## src/rtl/sar_avg_fifo.sv

```systemverilog
// Averages groups of 2^osr SAR conversion codes and queues each truncated mean
// in a small FIFO for a ready/valid consumer, with a sticky flag for dropped words.
module sar_avg_fifo #(
    parameter int DEPTH = 4
) (
    input  logic                      clk,
    input  logic                      rstn,
    input  logic                      valid,
    input  logic [7:0]                result,
    input  logic [1:0]                osr,
    input  logic                      clear,
    output logic                      out_valid,
    input  logic                      out_ready,
    output logic [7:0]                out_data,
    output logic [$clog2(DEPTH):0]    count,
    output logic                      overflow
);

    localparam int AW = $clog2(DEPTH);
    localparam int CW = AW + 1;
    localparam logic [CW-1:0] FULL_CNT = CW'(DEPTH);

    logic [10:0]   acc;
    logic [2:0]    grp_cnt;
    logic [1:0]    osr_l;
    logic [1:0]    osr_eff;
    logic          grp_last;
    logic [10:0]   sum;
    logic [7:0]    avg;

    logic [7:0]    mem [DEPTH];
    logic [AW-1:0] wr_ptr;
    logic [AW-1:0] rd_ptr;
    logic          full;
    logic          empty;
    logic          push;
    logic          push_ok;
    logic          pop;

    // The first sample of a group uses the live osr; later ones use the latched copy.
    assign osr_eff = (grp_cnt == 3'd0) ? osr : osr_l;
    assign sum     = acc + {3'b000, result};
    assign avg     = 8'(sum >> osr_eff);

    always_comb begin
        grp_last = 1'b0;
        case (osr_eff)
            2'd0:    grp_last = 1'b1;
            2'd1:    grp_last = (grp_cnt == 3'd1);
            2'd2:    grp_last = (grp_cnt == 3'd3);
            default: grp_last = (grp_cnt == 3'd7);
        endcase
    end

    assign empty     = (count == '0);
    assign full      = (count == FULL_CNT);
    assign push      = valid && grp_last && !clear;
    assign pop       = out_valid && out_ready && !clear;
    assign push_ok   = push && (!full || pop);
    assign out_valid = !empty;
    assign out_data  = empty ? 8'h00 : mem[rd_ptr];

    always_ff @(posedge clk or negedge rstn) begin
        if (!rstn) begin
            acc     <= '0;
            grp_cnt <= '0;
            osr_l   <= '0;
        end else if (clear) begin
            acc     <= '0;
            grp_cnt <= '0;
        end else if (valid) begin
            if (grp_cnt == 3'd0) begin
                osr_l <= osr;
            end
            if (grp_last) begin
                acc     <= '0;
                grp_cnt <= '0;
            end else begin
                acc     <= sum;
                grp_cnt <= grp_cnt + 3'd1;
            end
        end
    end

    always_ff @(posedge clk or negedge rstn) begin
        if (!rstn) begin
            wr_ptr   <= '0;
            rd_ptr   <= '0;
            count    <= '0;
            overflow <= 1'b0;
        end else if (clear) begin
            wr_ptr   <= '0;
            rd_ptr   <= '0;
            count    <= '0;
            overflow <= 1'b0;
        end else begin
            if (push_ok) begin
                wr_ptr <= wr_ptr + AW'(1);
            end
            if (pop) begin
                rd_ptr <= rd_ptr + AW'(1);
            end
            if (push_ok && !pop) begin
                count <= count + CW'(1);
            end else if (pop && !push_ok) begin
                count <= count - CW'(1);
            end
            if (push && !push_ok) begin
                overflow <= 1'b1;
            end
        end
    end

    // Storage needs no reset: out_data is masked to zero whenever count is zero.
    always_ff @(posedge clk) begin
        if (push_ok) begin
            mem[wr_ptr] <= avg;
        end
    end

endmodule

```

## config.mk

```make
export PLATFORM = asap7
export DESIGN_NAME = sar_avg_fifo
export DESIGN_NICKNAME = d
export VERILOG_FILES = /design/src/rtl/sar_avg_fifo.sv
export SDC_FILE = /design/constraint.sdc
export NUM_CORES = 1
export LEC_CHECK = 0
export BUFFER_PORTS_ARGS = -buffer_cell BUFx3_ASAP7_75t_R
export CAP_MARGIN = 20
export CORE_MARGIN = 1.5
export CORE_UTILIZATION = 55
export CORNER = TC
export DETAILED_ROUTE_END_ITERATION = 6
export PLACE_DENSITY = 0.79
export SLEW_MARGIN = 20
export SYNTH_ARGS = -nofsm -noshare
export SYNTH_HDL_FRONTEND = slang
export SYNTH_SLANG_ARGS = --single-unit
```

## constraint.sdc

```tcl
# times in ps, capacitances in fF
create_clock -name clk -period 485 [get_ports clk]
set_input_delay 72.75 -clock clk [delete_from_list [all_inputs] [get_ports clk]]
set_output_delay 72.75 -clock clk [all_outputs]
set_load 0.5 [all_outputs]
```

# Word-level counts from Yosys, hierarchy flattened
# Memory sizes are Yosys's and may differ from the RTL's.
# Cells that the tools add are included.
# op_classes
add_sub_neg	6
multipliers	0
div_mod_pow	0
order_cmp	0
n_eq_ne	6
n_shift	1
mux	20
bitwise	1
reduce_logical	23
# op_table
op	n
$mux W11	3
$mux W3	6
$add A11 B8 Y11	1
$shr A11 B2 Y8	1
$mux W2	5
$logic_and A1 B1 Y1	8
$mux W8	1
$reduce_bool A2 Y1	4
$add A3 B1 Y3 const B	2
$eq A3 B3 Y1 const B	2
$logic_not A3 Y1	2
$logic_not A1 Y1	5
$add A2 B1 Y2 const B	2
$mux W1	4
$eq A3 B1 Y1 const B	1
$eq A3 B2 Y1 const B	1
$pmux W1 S3	1
$reduce_bool A3 Y1	1
$sub A3 B1 Y3 const B	1
$eq A2 B1 Y1 const B	1
$eq A2 B2 Y1 const B	1
$logic_not A2 Y1	1
$reduce_and A2 Y1	1
$logic_or A1 B1 Y1	1
$not A1 Y1	1
# totals
register_bits	24
latchBits	0
mem_bits_rw	32
mem_bits_ro	0
mem_count	1
# memory_table
name	depth	width	rd	rd_clocked_by_memory_dff	write_ports	line_no	text
mem	4	8	1	0	1	31	logic [7:0] mem [DEPTH];

# Logic depth before layout (Yosys ltp)
# Gate-level depths: netlist (run 1).
# depth
depth_word	12
mapped_depth	18
ltp_nobuf	18

# Worst setup path after synthesis (run 1)
# No wires, ideal clock.
# synth_timing
path_kind	register to register
startpoint	register acc[0]
endpoint	memory mem[2][7]
setup_time_ps	21.3
arrival_ps	502.0
slack_ps	-38.3
path_stages_with_launch	19
n_path_buf	0
cell_sequence	DFFASRHQNx1 -> INVx1 -> AND2x2 -> FAx1 -> INVx1 -> FAx1 -> MAJx2 -> MAJx2 -> INVx1 -> MAJx2 -> MAJx2 -> FAx1 -> OR3x1 -> XNOR2x2 -> NAND2x1 -> OA211x2 -> AO21x1 -> AND2x2 -> AOI21x1
# synth_between
elab_chain_len	2
# synth_rtl
item	line_no	text
from (decl)	23	logic [10:0] acc;
from (signal assigned)	79	acc <= sum;
$add A11 B8 Y11	42	assign sum = acc + {3'b000, result};
$shr A11 B2 Y8	43	assign avg = 8'(sum >> osr_eff);
to (decl)	31	
# Every way passes these cells.

# Final worst setup path (run 1)
# layout_timing
startpoint	register acc[0]
endpoint	memory mem[0][7]
# The elaborated chain is that of the path after synthesis.

==> results of run 1 <==
placed cells by master, fill, tap and decap left out, types with 3 or more instances in the layout:
| cell | instances |
|---|---|
| OR2x2 | 10 |
| INVx1 | 47 |
| AOI21x1 | 22 |
| AO21x2 | 6 |
| AND3x1 | 9 |
| OAI22x1 | 11 |
| XNOR2x2 | 12 |
| OR3x1 | 3 |
| BUFx3 | 38 |
| NOR2x1 | 9 |
| OA211x2 | 23 |
| AND2x2 | 30 |
| AO21x1 | 15 |
| MAJx2 | 7 |
| NAND2x1 | 34 |
| OA21x2 | 24 |
| BUFx2 | 5 |
| OR4x1 | 7 |
| FAx1 | 3 |
| DFFHQNx1 | 32 |
| TIEHIx1 | 24 |
| OAI21x1 | 4 |
| BUFx6f | 3 |
| DFFASRHQNx1 | 24 |
worst max-delay path by stage:
stage / start / end / slack [ps] / cells after the start
after global routing: acc[0] / mem[0][7] / -67 / 18
after global placement: result[0] / mem[1][7] / -41 / 18
final: acc[0] / mem[0][7] / -45 / 18
after floorplan: acc[0] / mem[2][7] / -36 / 18
after detailed placement: result[0] / mem[1][7] / -47 / 18
after CTS: acc[0] / mem[0][7] / -51 / 18
power groups by stage:
stage | Clock (mW) | Combinational, mW | Sequential, mW
2_1_floorplan | 0 | 0.221 | 0.190
3_3_place_gp | 0 | 0.257 | 0.199
3_5_place_dp | 0 | 0.259 | 0.200
4_1_cts | 0.0818 | 0.262 | 0.194
5_1_grt | 0.0859 | 0.276 | 0.196
6_report | 0.0797 | 0.261 | 0.194
per-layer routing:
layer / vias to the layer above / global-route usage [%] / part of all wire [%]
M7: - / 0 / 0
M6: 0 / 0 / 0
M5: 0 / 1.520 / 2.1
M4: 19 / 1.918 / 8.3
M3: 172 / 14.85 / 52
M2: 1800 / 15.18 / 37
M1: 1344 / - / -
critical path, cell delays in order, from the launching register on:
cell and delay [ps]:
DFFASRHQNx1 79, INVx1 15, AND2x2 23, FAx1 17, INVx1 22, FAx1 26, MAJx2 35, MAJx2 30
INVx2 9, MAJx2 23, MAJx2 26, FAx1 21, OR3x1 42, XNOR2x2 33, NAND2x1 8, OA211x2 36
AO21x2 32, AND2x2 24, AOI21x1 13
logic make-up (layout without fill, tap and decap cells):
| kind of cell | after synthesis | in the layout | share of synthesized area [%] |
|---|---|---|---|
| adder cells (fa/ha/maj) | 10 | 10 | 3.065 |
| XOR/XNOR | 14 | 14 | 4.495 |
| other | 1 | 24 | 0.08757 |
| flip-flops | 56 | 56 | 36.89 |
| AO/OA/AOI/OAI | 114 | 114 | 26.24 |
| AND/OR/NAND/NOR | 113 | 113 | 21.13 |
| buffers and inverters | 68 | 97 | 8.085 |
what timing repair did:
action | 4_1_cts | 5_1_grt
endpoints found under the setup margin | 16 | 16
resized for setup | 1 | 2
pin swaps | 4 | 3
setup buffers | 2 | 3
gates cloned | 0 | 0
area by class of cell:
class	count	area (um2)
clock buffer	6	0.8019
clock inverter	2	0.3937
fill	482	31.23
inverter	48	2.114
multi-input combinational	251	27.48
sequential	56	18.43
tap	68	1.983
tie	24	1.050
timing repair buffer	41	3.762
stage by stage:
step | setup TNS [ps] | power (mW) | hold slack (ps)
final | -360.2 | 0.5344 | 7.946
after global routing | -737.2 | 0.5580 | 3.783
after CTS | -431.0 | 0.5375 | 5.627
after detailed placement | -570.8 | 0.4587 | 56.04
after global placement | -503.7 | 0.4560 | 54.96
after floorplan | -340.9 | 0.4109 | 51.59
flip-flops by register name, summed over array words and instances, names as in the netlist:
name      count
mem          32
acc          11
count         3
grp_cnt       3
osr_l         2
rd_ptr        2
wr_ptr        2
overflow      1
==> out/results.txt, run 1 <==
Top cell type's share of synthesized area -> 18.68%
Slew Limit Fails -> 0
Worst reg2reg startpoint -> acc[0]
1st-pass router iterations -> 3
Setup CP Type -> flop to flop
Seq pwr share -> 36.3%
Clk Latency, worst-skew pair -> 61 ps
Max Fanout on Critical Path -> 4
R2R Setup Slk -> -45 ps
Detail Route M4 WL -> 71 um
Gate power share -> 48.8%
Mapped Cells -> 376
Final Skew -> 7.763 ps
Min cycle time layout -> 529.8 ps
Final std cells w/o fill -> 496
Int Power -> 0.3446 mW
Final GP Congestion -> 0.5651
Core Util, Final -> 64.20%
DR iter-0 viols -> 104
Synth Cell Area -> 49.95 um2
Initial Util -> 57.25%
Chip width -> 12.53 um
Ys async rst share -> 42.86%
HP Class -> input port to async pin
Number of remaining DRC errors -> 0
Mean cell area of the mapped netlist -> 0.1328 um2
Area grow syn2layout -> 12.14%
Switch share -> 35.52%
Design area -> 56.02 um2
Top-count cell post-synth -> INVx1
H-tree depth -> 2
Setup slack after layout -> -44.77 ps
Leakage -> 45.79 nW
Final Hold Fails -> 0
Top FF cell, synth -> DFFHQNx1
Grt ovf -> 0
N_diodes -> 0
DR vias -> 3,335
RSZ-0062 raised after global routing -> true
First-pass GRT wire length -> 1416 um
Data required time at the worst endpoint -> 530 ps
Syn. warnings -> 1
Slew HR -> 66.41%
Worst Path Arrival -> 575 ps
Number of global-route vias before repair -> 3,086
Final Cycle Share -> 109.2%
Core area -> 87.25 um2
Max Freq -> 1888 MHz
Die H -> 12.53 um
Max cap viols -> 0
Clock buffer depth -> 2
Clock sinks -> 56
R2r worst-path depth -> 18
Ports -> 28
Port bufs -> 27
Avg WL per Cell -> 1.724 um
Pwr dens -> 9541 nW/um2
Synth cell count leaders -> INVx1, NAND2x1, DFFHQNx1
Failing checks -> setup timing
Root Buffer -> BUFx2
DP Worst Slack -> -47.17 ps
Clock Power Share -> 14.9%
Register clock-pin slew on the reported worst setup and hold paths -> 55 ps
Top area cells in the synthesized netlist -> DFFHQNx1, DFFASRHQNx1, NAND2x1
Final setup viols -> 16
VDD IR max -> 0.003233 V
Least-Margin Pin Slew -> 107.5 ps
Synth Register Bits -> 56
Crit end category -> flop
Overall Global Routing Usage -> 6.919%
Post-detail-place hpwl -> 622.6 um
Hold bufs inserted after CTS -> 0
Pin count of the biggest net entering global routing -> 35
DR vias/cell -> 6.724
Status -> finished, violations left
Total clock buffers created by CTS -> 5
Final wirelength -> 855 um
Placed Area -> 54.21 um2
Num rows -> 34
P_sw -> 0.1898 mW
Fin nets -> 445
Reg2reg end -> mem[0][7]
Synth unique cells -> 40
Antenna-violating nets left -> 0
Inst Count DP -> 483
WL M3 -> 445 um
Seq/Total Area, Yosys -> 36.89%
Die ar. -> 157.0 um2
Post-synth top area cell -> DFFHQNx1
CTS tree -> done
Layout cell share with drive strength beyond 1 -> 40.42%
M2 wire length -> 319 um
Critical Path Start Type -> flop
Note: power is estimated with default switching activity, not from simulation.
==> run 2, diff against run 1 <==
ABC_AREA = 1   (was unset)
PLACE_DENSITY = 0.78   (was 0.79)
==> out/results.txt, run 2 <==
Status -> completed
Max Fanout on Critical Path -> 4 (unchanged)
Critical Path Start Type -> flop
Clock Power Share -> 8.5% (-6.4 points)
Mapped Cells -> 388 (+3.2%)
Synth Cell Area -> 50.62 um2 (+1.3%)
Fin nets -> 457 (+2.7%)
Area grow syn2layout -> 9.533%
DR iter-0 viols -> 78 (-25%)
Seq/Total Area, Yosys -> 36.41% (-0.49 points)
Commonest non-fill, non-tap cells in the layout -> AO21x1, NOR2x1, INVx1
Antenna-violating nets left -> 0 (unchanged)
Die ar. -> 158.6 um2 (+1.0%)
Top Registers -> mem x32, acc x11
N_diodes -> 0 (unchanged)
Reg2reg end -> mem[3][7]
Setup CP Type -> flop to flop
Worst Setup EP -> mem[3][7]
Most common cell after layout, fill and taps aside -> AO21x1
1st-pass router iterations -> 3 (unchanged)
Pin count of the biggest net entering global routing -> 25 (-29%)
Data required time at the worst endpoint -> 534 ps (+3 ps)
P_sw -> 0.3698 mW (+95%)
Crit end category -> flop
Pwr dens -> 14,780 nW/um2 (+55%)
DR vias -> 3,481 (+4.4%)
Final setup viols -> 0 (-16)
Final Cycle Share -> 97.24% (-12 points)
Crit path from -> acc[0]
Syn. warnings -> 1 (unchanged)
Max cap viols -> 0 (unchanged)
Avg WL per Cell -> 1.786 um (+3.6%)
Design area -> 55.45 um2 (-1.0%)
CTS tree -> done
Overall Global Routing Usage -> 6.982% (+0.063 points)
H-tree depth -> 2 (unchanged)
HP Class -> input port to async pin
Num rows -> 35 (+2.9%)
First-pass GRT wire length -> 1487 um (+5.0%)
Switch share -> 45.13% (+9.6 points)
Final GP Congestion -> 0.5455 (-3.5%)
Hold_ws -> 6.440 ps (-1.506 ps)
Seq pwr share -> 29.4% (-6.9 points)
Setup slack after layout -> 13.37 ps (+58.14 ps)
Final wirelength -> 911 um (+6.5%)
Top FF cell, synth -> DFFHQNx1
Clk Latency, worst-skew pair -> 62 ps (about the same)
Largest Register -> mem
Gate power share -> 62.1% (+13 points)
Core Util, Final -> 61.39% (-2.8 points)
Final std cells w/o fill -> 510 (+2.8%)
Ports -> 28 (unchanged)
Final setup TNS -> 0 ps (+360.2 ps)
Final Hold Fails -> 0 (unchanged)
Initial Util -> 56.05% (-1.2 points)
Worst reg2reg startpoint -> acc[0]
Placed Area -> 54.40 um2 (+0.35%)
Root Buffer -> BUFx2
Grt ovf -> 0 (unchanged)
Leakage -> 41.46 nW (-9.4%)
Clock buffer depth -> 2 (unchanged)
Die H -> 12.59 um (+0.51%)
Final Skew -> 7.473 ps (-0.2901 ps)
Synth Register Bits -> 56 (unchanged)
Slew Limit Fails -> 0 (unchanged)
Worst Path Arrival -> 520 ps (-55 ps)
Min cycle time layout -> 471.6 ps (-58.14 ps)
Top cell type's share of synthesized area -> 18.43% (-0.25 points)
VDD IR max -> 0.005269 V (+63%)
R2r worst-path depth -> 15 (-3)
Synth cell count leaders -> AO21x1, NOR2x1, INVx1
CTS resizes -> 0 (-1)
DR vias/cell -> 6.825 (+1.5%)
Inst Count DP -> 499 (+3.3%)
Pwr Total -> 0.8193 mW (+53%)
Number of remaining DRC errors -> 0 (unchanged)
Chip width -> 12.59 um (+0.51%)
Ys async rst share -> 42.86% (unchanged)
DP Worst Slack -> 4.131 ps (+51.30 ps)
Hold bufs inserted after CTS -> 0 (unchanged)
Top area cells in the synthesized netlist -> DFFHQNx1, DFFASRHQNx1, AO21x1
Max reg flops -> 32 (unchanged)
Least-Margin Pin Slew -> 120.8 ps (+13.28 ps)
Post-detail-place hpwl -> 677.1 um (+8.8%)
Slew HR -> 62.26% (-4.2 points)
Register clock-pin slew on the reported worst setup and hold paths -> 56 ps (about the same)
Max Freq -> 2120 MHz (+12%)
Core area -> 90.32 um2 (+3.5%)
Mean cell area of the mapped netlist -> 0.1305 um2 (-1.8%)
Number of global-route vias before repair -> 3,136 (+1.6%)
Synth unique cells -> 34 (-15%)
Layout cell share with drive strength beyond 1 -> 22.05% (-18 points)
Total clock buffers created by CTS -> 5 (unchanged)
Clock sinks -> 56 (unchanged)
R2R Setup Slk -> 13 ps (+58 ps)
Post-synth top area cell -> DFFHQNx1
Port bufs -> 27 (unchanged)
Int Power -> 0.4495 mW (+30%)
Top-count cell post-synth -> AO21x1
[run 2: metal layers]
layer / track usage, % / routed length, um
M7: 0 / 0
M6: 0 / 0
M5: 1.566 / 20
M4: 1.694 / 89
M3: 14.11 / 455
M2: 16.52 / 345
[run 2: worst max-delay path: stages, from the launching register on]
cell and delay [ps]:
DFFASRHQNx1 78, NOR2x1 21, FAx1 32, INVx1 21
FAx1 31, OR3x1 26, NAND2x1 12, AO221x1 29
OA21x2 20, FAx1 33, NOR2x1 28, NAND2x1 17
XNOR2x2 39, NAND2x1 10, AO22x1 33, AO21x1 24
[run 2: how the worst min path moves through the flow]
stage | start | end | depth (start not counted)
after floorplan | rstn | acc[0] | 0
after global placement | acc[10] | acc[10] | 1
after detailed placement | acc[10] | acc[10] | 1
after CTS | rstn | acc[4] | 1
after global routing | rstn | acc[2] | 1
final | rstn | acc[4] | 1
[run 2: cells by family (layout without fill, tap and decap cells)]
| family | Yosys count | in the layout | synth area share, % |
|---|---|---|---|
| buffers and inverters | 72 | 101 | 9.850 |
| other | 1 | 24 | 0.08641 |
| AND/OR/NAND/NOR | 99 | 99 | 19.01 |
| AO/OA/AOI/OAI | 141 | 141 | 28.34 |
| XOR/XNOR | 16 | 16 | 5.098 |
| flip-flops | 56 | 56 | 36.41 |
| adder cells (fa/ha/maj) | 3 | 3 | 1.210 |
[run 2: final cells by class]
class / count / area, um2
sequential: 56 / 18.43
inverter: 51 / 2.245
clock buffer: 6 / 0.5686
timing repair buffer: 42 / 3.732
fill: 484 / 34.88
tie: 24 / 1.050
tap: 70 / 2.041
multi-input combinational: 259 / 27.16
clock inverter: 2 / 0.2187
[run 2: power by group through the flow]
stage | combinational [mW] | sequential, mW | clock [mW]
final | 0.509 | 0.241 | 0.0692
after detailed placement | 0.505 | 0.247 | 0
after global routing | 0.533 | 0.245 | 0.0736
after CTS | 0.506 | 0.241 | 0.0695
after floorplan | 0.437 | 0.235 | 0
after global placement | 0.499 | 0.246 | 0
[run 2: timing repair]
action,in CTS,in global routing
endpoints found under the setup margin,0,4
hold endpoints to repair,0,0
setup buffers,0,3
==> run 3, diff against run 2 <==
CORE_ASPECT_RATIO = 0.9   (was unset)
SLEW_MARGIN = unset   (was 20)
==> out/results.txt, run 3 (synthesis gave the netlist of run 2 again) <==
HP Class -> input port to async pin
Number of remaining DRC errors -> 0 (unchanged)
Number of global-route vias before repair -> 3,217 (+2.6%)
Final GP Congestion -> 0.5582 (+2.3%)
Critical Path Start Type -> flop
RSZ-0062 raised after global routing -> false
Leakage -> 41.14 nW (-0.79%)
Register clock-pin slew on the reported worst setup and hold paths -> 52 ps (-4 ps)
Overall Global Routing Usage -> 7.107% (+0.12 points)
Seq pwr share -> 29.2% (-0.2 points)
Worst reg2reg startpoint -> acc[0]
Pwr Total -> 0.8268 mW (+0.92%)
Max Fanout on Critical Path -> 4 (unchanged)
Number of setup buffers added after CTS -> 0 (unchanged)
Total clock buffers created by CTS -> 5 (unchanged)
DR vias/cell -> 6.801 (-0.36%)
Initial Util -> 56.26% (+0.22 points)
R2R Setup Slk -> 21 ps (+8 ps)
Antenna-violating nets left -> 0 (unchanged)
Avg WL per Cell -> 1.827 um (+2.3%)
N_diodes -> 0 (unchanged)
Clk Latency, worst-skew pair -> 62 ps (about the same)
CTS tree -> done
Die ar. -> 158.7 um2 (about the same)
Max reg flops -> 32 (unchanged)
Final setup viols -> 0 (unchanged)
Status -> completed
Root Buffer -> BUFx2
Grt ovf -> 0 (unchanged)
Data required time at the worst endpoint -> 534 ps (about the same)
CTS resizes -> 0 (unchanged)
Final setup TNS -> 0 ps (unchanged)
Min cycle time layout -> 463.8 ps (-7.792 ps)
Port bufs -> 27 (unchanged)
Slew Limit Fails -> 0 (unchanged)
Core area -> 89.97 um2 (-0.39%)
DR iter-0 viols -> 130 (+67%)
Hold_ws -> 7.751 ps (+1.311 ps)
Num rows -> 33 (-5.7%)
Die H -> 12.10 um (-3.9%)
VDD IR max -> 0.005516 V (+4.7%)
Worst Path Arrival -> 513 ps (-7 ps)
Gate power share -> 61.1% (-1.0 points)
Largest Register -> mem
Clock buffer depth -> 2 (unchanged)
Pwr dens -> 14,990 nW/um2 (+1.4%)
Commonest non-fill, non-tap cells in the layout -> AO21x1, NOR2x1, INVx1
P_sw -> 0.3680 mW (-0.48%)
Max Freq -> 2156 MHz (+1.7%)
H-tree depth -> 2 (unchanged)
Ports -> 28 (unchanged)
Final Cycle Share -> 95.64% (-1.6 points)
Area grow syn2layout -> 8.986%
Setup CP Type -> flop to flop
Final Skew -> 7.369 ps (-0.1036 ps)
1st-pass router iterations -> 2 (-1)
Int Power -> 0.4588 mW (+2.1%)
Least-Margin Pin Slew -> 129.2 ps (+8.444 ps)
Slew HR -> 59.62% (-2.6 points)
Crit end category -> flop
Post-detail-place hpwl -> 688.2 um (+1.6%)
Switch share -> 44.51% (-0.63 points)
Max cap viols -> 0 (unchanged)
R2r worst-path depth -> 15 (unchanged)
First-pass GRT wire length -> 1525 um (+2.6%)
Top Registers -> mem x32, acc x11
Hold bufs inserted after CTS -> 0 (unchanged)
Layout cell share with drive strength beyond 1 -> 21.33% (-0.72 points)
Chip width -> 13.11 um (+4.1%)
Final Hold Fails -> 0 (unchanged)
Fin nets -> 453 (-0.88%)
Clock Power Share -> 9.7% (+1.2 points)
Fill cells -> 487 (+0.62%)
Clock sinks -> 56 (unchanged)
Final wirelength -> 917 um (+0.66%)
Reg2reg end -> mem[0][7]
Most common cell after layout, fill and taps aside -> AO21x1
Pin count of the biggest net entering global routing -> 25 (unchanged)
DR vias -> 3,414 (-1.9%)
-- run 3: critical path, cell delays in order, from the launching register on --
cell	delay [ps]
DFFASRHQNx1	79
NOR2x1	23
FAx1	31
INVx1	20
FAx1	32
OR3x1	26
NAND2x1	12
AO221x1	30
OA21x2	20
FAx1	33
NOR2x1	27
NAND2x1	17
XNOR2x2	38
NAND2x1	10
AO22x1	32
AO21x1	23
-- run 3: power groups by stage --
stage | combinational [mW] | clock [mW] | sequential (mW)
after floorplan | 0.437 | 0 | 0.235
after global placement | 0.499 | 0 | 0.246
after CTS | 0.506 | 0.0804 | 0.241
after detailed placement | 0.505 | 0 | 0.247
after global routing | 0.532 | 0.0843 | 0.245
final | 0.505 | 0.0804 | 0.241
-- run 3: how the worst max path moves through the flow --
stage	startpoint	to	slack (ps)	depth (start not counted)
final	acc[0]	mem[0][7]	21	15
after global routing	acc[0]	mem[0][7]	3	15
after CTS	acc[0]	mem[1][5]	19	16
after detailed placement	result[0]	mem[2][7]	4	17
after global placement	result[0]	mem[3][7]	12	17
after floorplan	result[0]	mem[0][7]	35	16
-- run 3: stage by stage --
step           std cells  area (um2)  utilization (%)  setup slack (ps)
2_1_floorplan        411       51.63                -             35.36
3_3_place_gp         494       54.19            60.23             11.51
3_5_place_dp         494       54.19            60.23             3.514
4_1_cts              502       55.17            61.32             19.13
5_1_grt              502       55.17            61.32             2.674
6_report             502       55.17            61.32             21.16
-- run 3: cell type report --
| cell class | count | area [um2] | share of cell area (%) |
|---|---|---|---|
| timing repair buffer | 38 | 3.383 | 6.131 |
| tie | 24 | 1.050 | 1.903 |
| clock buffer | 7 | 0.8748 | 1.586 |
| sequential | 56 | 18.43 | 33.40 |
| inverter | 51 | 2.245 | 4.070 |
| tap | 66 | 1.925 | 3.488 |
| clock inverter | 1 | 0.1021 | 0.1850 |
| multi-input combinational | 259 | 27.16 | 49.23 |
-- run 3: metal layers --
layer	wire length, um	up-vias	track usage, %
M7	0	-	0
M1	-	1340	-
M6	0	0	0
M2	372	1862	16.83
M3	449	188	14.44
M4	75	24	1.660
M5	20	0	1.450
